<file path="src/rtl/lbist_ctrl.sv">
// ============================================================================
// lbist_ctrl : logic-BIST session sequencer (TPG reset, MISR enable, compare)
// Revision   : 1.0
// ============================================================================
`timescale 1ns/1ps
`default_nettype none

module lbist_ctrl #(
   parameter int                  BITS         = 4,
   parameter int                  SIG_BITS     = 8,
   parameter logic [SIG_BITS-1:0] GOLDEN       = '0,
   parameter int                  MAX_PATTERNS = (1 << BITS) - 1,
   parameter int                  CUT_LAT      = 1,
   parameter int                  CW           = $clog2(MAX_PATTERNS + 1)
) (
   input  logic                clk,
   input  logic                rst,
   input  logic                start,
   input  logic                abort,
   input  logic                tpg_end,
   input  logic [SIG_BITS-1:0] signature,
   output logic                tpg_rst,
   output logic                misr_clr,
   output logic                misr_en,
   output logic                busy,
   output logic                done,
   output logic                pass,
   output logic                timeout,
   output logic [CW-1:0]       pattern_count
);

   typedef enum logic [2:0] {
      S_IDLE    = 3'd0,
      S_INIT    = 3'd1,
      S_RUN     = 3'd2,
      S_FLUSH   = 3'd3,
      S_COMPARE = 3'd4,
      S_DONE    = 3'd5
   } state_t;

   localparam logic [CW-1:0] LIMIT      = CW'(MAX_PATTERNS);
   localparam logic [CW-1:0] LAST       = CW'(MAX_PATTERNS - 1);
   localparam bit            HAS_FLUSH  = (CUT_LAT > 0);
   localparam logic [3:0]    FLUSH_LOAD = HAS_FLUSH ? 4'(CUT_LAT - 1) : 4'd0;

   if (MAX_PATTERNS < 1 || CUT_LAT < 0 || CUT_LAT > 15) begin : g_param_check
      $error("lbist_ctrl: MAX_PATTERNS must be >= 1 and CUT_LAT within 0..15");
   end

   state_t     state;
   state_t     next_state;
   logic [3:0] flush_cnt;
   logic       in_session;
   logic       last_pattern;
   logic       run_exit;

   always_comb begin
      in_session   = (state == S_INIT) || (state == S_RUN) ||
                     (state == S_FLUSH) || (state == S_COMPARE);
      last_pattern = (pattern_count == LAST);
      run_exit     = tpg_end || last_pattern;
      next_state   = state;
      case (state)
         S_IDLE:    if (start) next_state = S_INIT;
         S_INIT:    next_state = S_RUN;
         S_RUN:     if (run_exit) next_state = HAS_FLUSH ? S_FLUSH : S_COMPARE;
         S_FLUSH:   if (flush_cnt == 4'd0) next_state = S_COMPARE;
         S_COMPARE: next_state = S_DONE;
         S_DONE:    if (start) next_state = S_INIT;
         default:   next_state = S_IDLE;
      endcase
      if (abort && in_session) next_state = S_IDLE;
   end

   // Control outputs are registered from next_state so they line up with the state register.
   always_ff @(posedge clk or negedge rst) begin
      if (!rst) begin
         state         <= S_IDLE;
         tpg_rst       <= 1'b1;
         misr_clr      <= 1'b0;
         misr_en       <= 1'b0;
         busy          <= 1'b0;
         done          <= 1'b0;
         pass          <= 1'b0;
         timeout       <= 1'b0;
         pattern_count <= '0;
         flush_cnt     <= 4'd0;
      end else begin
         state    <= next_state;
         tpg_rst  <= (next_state != S_RUN);
         misr_clr <= (next_state == S_INIT);
         misr_en  <= (next_state == S_RUN) || (next_state == S_FLUSH);
         busy     <= (next_state == S_INIT) || (next_state == S_RUN) ||
                     (next_state == S_FLUSH) || (next_state == S_COMPARE);
         done     <= (next_state == S_DONE);

         if (abort && in_session) begin
            pass    <= 1'b0;
            timeout <= 1'b0;
         end else begin
            case (state)
               S_INIT: begin
                  pattern_count <= '0;
                  pass          <= 1'b0;
                  timeout       <= 1'b0;
               end
               S_RUN: begin
                  if (pattern_count != LIMIT) pattern_count <= pattern_count + CW'(1);
                  // tpg_end takes precedence when it coincides with the limit
                  if (last_pattern && !tpg_end) timeout <= 1'b1;
                  if (run_exit) flush_cnt <= FLUSH_LOAD;
               end
               S_FLUSH: begin
                  if (flush_cnt != 4'd0) flush_cnt <= flush_cnt - 4'd1;
               end
               S_COMPARE: begin
                  pass <= (signature == GOLDEN) && !timeout;
               end
               default: ;
            endcase
         end
      end
   end

endmodule

`default_nettype wire

</file>
<file path="config.mk">
export PLATFORM = ihp-sg13g2
export DESIGN_NAME = lbist_ctrl
export DESIGN_NICKNAME = d
export VERILOG_FILES = /design/src/rtl/lbist_ctrl.sv
export SDC_FILE = /design/constraint.sdc
export NUM_CORES = 1
export LEC_CHECK = 0
export ABC_AREA = 1
export BUFFER_PORTS_ARGS = -buffer_cell sg13g2_buf_2
export CAP_MARGIN = 20
export CORE_AREA = 20 20 83 86
export CTS_CLUSTER_SIZE = 8
export DETAILED_ROUTE_END_ITERATION = 10
export DIE_AREA = 0 0 103 106
export PLACE_DENSITY = 0.68
export RECOVER_POWER = 100
export SYNTH_ARGS = -nofsm -noshare
export SYNTH_HDL_FRONTEND = slang
export SYNTH_SLANG_ARGS = --single-unit
</file>
<file path="constraint.sdc">
create_clock -name clk -period 1.2 [get_ports clk]
set_input_delay 0.24 -clock clk [delete_from_list [all_inputs] [get_ports clk]]
set_output_delay 0.24 -clock clk [all_outputs]
set_load 0.03 [all_outputs]
</file>
==> metrics, run 1 <==
Die H=106 um; CP Launch Type=flop; H-tree depth=2; Crit. End Element=flop; sequential element share of the synthesized area=48.16%; Setup TNS=0 ns; grt Metal4 use=0%; diode count=0; CTS clk-pin slew, worst paths=0.06 ns; synth unique cells=19; net count of the finished layout=177; total routed wirelength=3343 um; wl on Metal2=1894 um; Final ANT Viol Nets=0; Final Slew Violations=0; Root Buffer=buf_2; global-route wire length before repair=5457 um; WS Path Type=flop to flop; Final setup viols=0; TritonCTS Buffers=5; Crit Reg-Reg Startpoint=state[2]; VDD IR-drop max=11.35 mV; hpwl dp=2656 um; GPL Wtd Cong=0.4732; worst path arrival time=1.18 ns; Routed wire per std cell=20.26 um; critical path cell sequence=inv_4, nand2_2, nor2_2, inv_2, nor2_1, nor2b_1, nor2_2, nand2_2, nand2_1, nand2_1; largest net degree at the start of global routing=9; crit path from=state[2]; Initial Util=45.82%; final hold violations=0; port bufs=23; Power per Cell Area=1069 nW/um^2; Post-Syn Instances=129; Syn. warnings=1; Metal4 wire length=61 um; HP Class=input pin to flop; Clock Latency Late Sink=0.19 ns; Worst Tran Pin Value=0.2295 ns; Fmax achieved=912.7 MHz; 1st-iter DRT viols=51; core area=3774 um^2; Seq cells post-synth=17; CP endpoint=flush_cnt[0]; status=finished clean; RSZ-0062 raised after global routing=no; Layout area overhead=16.68%; Post-Layout Cell Count=165; Tcrit/Tclk final=91.31%; Tapcells=0; Crit path required time=1.28 ns; r2r setup slk=0.10 ns; DRC=0; terminus of the critical flop-to-flop path=flush_cnt[0]; TritonCTS clock tree=built; Metal3 routed WL=1387 um; worst rel slew slack=90.85%; vias in the first global route=899; # Max-Cap Violations=0; overall global routing resource usage=4.778%; Leakage Power=116.7 nW; io pins=24; max-fanout violation count=0; CP max stage cell=dfrbpq_2; synthesized cell area=1729 um^2; Worst R2R Path Depth=10; die width=103 um; worst-path maximum fanout=7; die area=10920 um^2; clk buf depth=2; Initial DRT Pass Iterations=4; initial antenna violation count=0; CTS sink cnt=17; Rows=16; Most Crowded Layer GR=Metal2; Cells after DPL=155; Vias/cell=5.412; Fillers=222; Max Clock Skew=0.004669 ns; total number of vias=893; Metal3 Use GR=7.044%; ratio of cells with drive above 1 in the final layout=17.58%; Min Clock Period, post-route=1.096 ns; total grt overflow=0; Synth Net Count=142; Mapped Avg Cell Area=13.40 um^2; Metal2 Use GR=12.97%; CP peak stage delay=0.23 ns
## final cells by class
class / count / area [um^2] / area share (%)
Sequential cell: 17 / 838.3 / 41.55
Multi-Input combinational cell: 93 / 782.0 / 38.76
Clock buffer: 5 / 45.36 / 2.248
Clock inverter: 3 / 16.33 / 0.8094
Timing Repair Buffer: 29 / 230.4 / 11.42
Inverter: 18 / 105.2 / 5.216
## worst min-delay path by stage
stage                 startpoint      endpoint  depth (start not counted)
finish              signature[3]          pass                          4
global route        signature[7]          pass                          4
CTS                          rst  flush_cnt[0]                          1
detailed placement  flush_cnt[3]  flush_cnt[3]                          2
global placement    flush_cnt[3]  flush_cnt[3]                          2
floorplan           flush_cnt[2]  flush_cnt[2]                          2
## metal layers
layer	vias to the layer above	share of wire [%]
Metal2	387	57
Metal1	493	-
Metal3	13	41
Metal5	-	0
Metal4	0	1.8
## placed cells by master, fill, tap and decap left out
| master | instances |
|---|---|
| nor2_1 | 22 |
| a22oi_1 | 1 |
| inv_4 | 1 |
| dfrbpq_1 | 14 |
| nor3_1 | 4 |
| a21oi_1 | 7 |
| inv_2 | 1 |
| buf_1 | 18 |
| nand2_2 | 4 |
| nand2_1 | 26 |
| o21ai_1 | 6 |
| nor2_2 | 4 |
| xor2_1 | 1 |
| and2_1 | 1 |
| nand3_1 | 11 |
| nor4_1 | 1 |
| inv_1 | 19 |
| nand4_1 | 1 |
| nor2b_1 | 4 |
| buf_2 | 16 |
| dfrbpq_2 | 3 |
## power by group
group / total [W] / switching [W] / internal (W)
sequential: 0.00108 / 0.0000878 / 0.000992
combinational: 0.000853 / 0.000558 / 0.000295
clock: 0.000224 / 0.000134 / 0.0000902
total: 0.00216 / 0.000780 / 0.00138
## synth_stat cells (all sizes together)
cell type,n,area (um^2)
nand3,11,99.79
dfrbpq,17,832.8
o21ai,6,54.43
xor2,1,14.52
nor2b,4,36.29
buf,1,9.072
inv,18,105.2
nand4,1,10.89
and2,1,9.072
nor2,26,203.2
a22oi,1,10.85
a21oi,7,63.50
nor4,1,10.89
nand2,30,232.2
nor3,4,36.29
## critical path, delay by kind of cell (launching register included)
family	cells	cell delay (ns)
flip-flops	1	0.23
AND/OR/NAND/NOR	8	0.65
buffers and inverters	2	0.10
## sequential cells by signal, indices dropped and copies added (netlist names)
signal,cells
tpg_rst,1
timeout,1
done,1
pattern_count,4
misr_clr,1
pass,1
state,2
flush_cnt,4
misr_en,1
busy,1
## cells by family after synthesis
logic type | share of synthesized area (%)
flops | 48.16
compound gates | 7.448
xor+xnor | 0.8395
buf+inv | 6.611
simple gates | 36.94
## stage by stage
step / area (um^2) / hold slack [ns] / setup WS, ns / utilization (%) / power (W)
floorplan: 1729 / 0.2771 / 0.1731 / - / 0.001700
global placement: 1958 / 0.2927 / 0.1418 / 51.88 / 0.001906
detailed placement: 1958 / 0.2968 / 0.1103 / 51.88 / 0.001928
CTS: 2019 / 0.2258 / 0.08603 / 53.51 / 0.002152
global route: 2018 / 0.2393 / 0.005809 / 53.46 / 0.002327
finish: 2018 / 0.2517 / 0.1043 / 53.46 / 0.002158
## timing repair
item                                    in CTS  in global routing
hold buffers                                 0                  0
setup buffers                                0                  2
endpoints found under the setup margin       0                  8
gates resized for setup                      0                  4
Note: power is estimated with default switching activity, not from simulation.
==> run 2, diff against run 1 <==
- ABC_AREA: 1 -> 0
- PLACE_DENSITY: 0.68 -> 0.69
==> run 2 against run 1 <==
Net effect:
- critical path depth fell by 5
- global-route usage down 0.19 points
- sequential power barely moved
- clock-buffer cell count did not move
- routed wire length decreased by 1.6%
- total power decreased by 11%
- final cell count decreased by 9.1%
- fmax up 4.7%
- critical endpoint is now flush_cnt[1]
- largest power group unchanged
==> metrics, run 2 <==
status=finished clean; GPL Wtd Cong=0.4783; Cells after DPL=142; initial antenna violation count=0; 1st-iter DRT viols=31; port bufs=23; Sw Ratio=31.64%; WS Path Type=flop to flop; highest-count cells in the layout ignoring fill and taps=buf_1, dfrbpq_1, buf_2, nor2_1, o21ai_1; Layout area overhead=14.06%; Clock Latency Late Sink=0.19 ns; vias in the first global route=869; Post-Layout Cell Count=150; Worst Tran Pin Value=0.2490 ns; Crit. End Element=flop; Combinational Power Share=32.5%; CTS sink cnt=17; critical path cell sequence=nor2b_1, buf_1, nand2_1, or4_1, a22oi_1; max-fanout violation count=0; Final setup viols=0; Fmax achieved=955.8 MHz; Die H=106 um; overall global routing resource usage=4.585%; Synth Net Count=127; CP max stage cell=dfrbpq_1; Rows=16; ys flop type=dfrbpq_1; diode count=0; Crit path required time=1.26 ns; Synth top cells by count=dfrbpq_1, nor2_1, o21ai_1; ratio of cells with drive above 1 in the final layout=12.00%; Routed wire per std cell=21.94 um; mux contribution to synthesized area=1.034%; Power per Cell Area=963.6 nW/um^2; Max Clock Skew=0.006937 ns; Initial Util=46.49%; Setup TNS=0 ns; die area=10920 um^2; Vias/cell=5.907; TritonCTS Buffers=5; Int Pwr=0.001318 W; largest net degree at the start of global routing=9; count leader, synth=dfrbpq_1; die width=103 um; synthesized cell area=1755 um^2; Compound-Gate Fraction of Synth Area=15.71%; Initial DRT Pass Iterations=4; CTS clk-pin slew, worst paths=0.05 ns; Tapcells=0; Final Slew Violations=0; total grt overflow=0; worst-path maximum fanout=5; H-tree depth=2; net count of the finished layout=162; Reg power frac=56.2%; synth unique cells=28; hpwl dp=2723 um; hold slack=0.2369 ns; io pins=24; final hold violations=0; total routed wirelength=3291 um; Root Buffer=buf_2; commonest non-fill, non-tap cell in the layout=buf_1; post-synthesis simple-gate area fraction=29.16%; core area=3774 um^2; global-route wire length before repair=5220 um; worst rel slew slack=90.07%; Min Clock Period, post-route=1.046 ns; post-CTS setup repair buffer count=0; CP Launch Type=flop; worst path arrival time=1.11 ns; Leakage Power=117.7 nW; Syn. warnings=1; total number of vias=886; Post-Syn Instances=114; Clk network pwr share=11.3%; hold_buf cts=0; HP Class=input pin to asynchronous set/reset pin; Yosys top cell area share=47.47%; Synth area leaders=dfrbpq_1, nor2_1, o21ai_1, a21oi_1, nand2_1; Tcrit/Tclk final=87.18%; # Max-Cap Violations=0; Yosys top cell by area=dfrbpq_1; Seq cells post-synth=17; clk buf depth=2; xor and xnor area share after synthesis=0.8274%; Switch Pwr=0.0006101 W; main combinational cell family by area after synthesis=simple AND/OR/NAND/NOR gates; Mapped Avg Cell Area=15.39 um^2; DRC=0; sequential element share of the synthesized area=47.47%; Final ANT Viol Nets=0; Top Registers=flush_cnt x4, pattern_count x4, state x2; Resized cells post-CTS=0; RSZ-0062 raised after global routing=no; TritonCTS clock tree=built; CP peak stage delay=0.22 ns; VDD IR-drop max=4.059 mV
-- run 2: changes by cell type in the layout (fill, tap and decap cells not counted), sizes merged, moves of 4 or more --
cell	previous run	this run
buf	34	38
inv	21	11
nand2	30	8
nand2b	0	6
nand3	11	4
nor2	26	14
o21ai	6	11
-- run 2: cell families after synthesis --
| logic type | count (synthesis) |
|---|---|
| simple gates | 54 |
| compound gates | 28 |
| flops | 17 |
| buf+inv | 13 |
| mux | 1 |
| xor+xnor | 1 |
-- run 2: worst max-delay path, delay by kind of cell (launching register included) --
| kind | cells | cell delay, ns |
|---|---|---|
| buffers and inverters | 1 | 0.15 |
| AND/OR/NAND/NOR | 3 | 0.46 |
| flip-flops | 1 | 0.22 |
| AO/OA/AOI/OAI | 1 | 0.10 |
-- run 2: final cells by class --
class                      instances  area (um^2)
sequential                        17        832.8
timing repair buffer              33        259.5
inverter                           8        45.36
fill                             219         1773
clock buffer                       5        45.36
clock inverter                     3        16.33
multi-input combinational         84        802.0
-- run 2: metrics by stage --
stage,total power (W),area [um^2],setup WS [ns],util [%]
4_1_cts,0.001982,2041,0.1710,54.09
3_3_place_gp,0.001754,1980,0.1717,52.45
3_5_place_dp,0.001767,1980,0.1754,52.45
6_report,0.001928,2001,0.1538,53.03
2_1_floorplan,0.001574,1755,0.1834,-
5_1_grt,0.002047,2001,0.07566,53.03
-- run 2: worst paths after layout --
kind                              startpoint           end  slack (ns)  cells past startpoint
worst max-delay path                state[2]  flush_cnt[1]        0.15                      5
worst min-delay path                     rst  flush_cnt[0]        0.24                      1
worst max register to register      state[2]  flush_cnt[1]        0.15                      5
worst min register to register  flush_cnt[3]  flush_cnt[3]        0.29                      2
max in group asynchronous                rst          done        0.68                      2
min in group clk                       start      misr_clr        0.24                      3
-- run 2: power groups by stage --
stage,clock network (W),logic [W],registers [W]
after CTS,0.000228,0.000666,0.00109
final,0.000219,0.000626,0.00108
after detailed placement,0,0.000662,0.00110
after global placement,0,0.000652,0.00110
after floorplan,0,0.000420,0.00115
after global routing,0.000249,0.000698,0.00110
-- run 2: routing by layer --
| layer | GRT usage [%] | part of all wire [%] | routed length [um] | vias to the layer above |
|---|---|---|---|---|
| Metal5 | 0 | 0 | 0 | - |
| Metal4 | 0 | 2.8 | 92 | 0 |
| Metal3 | 7.242 | 43 | 1426 | 21 |
| Metal2 | 11.77 | 54 | 1772 | 383 |
| Metal1 | - | - | - | 482 |
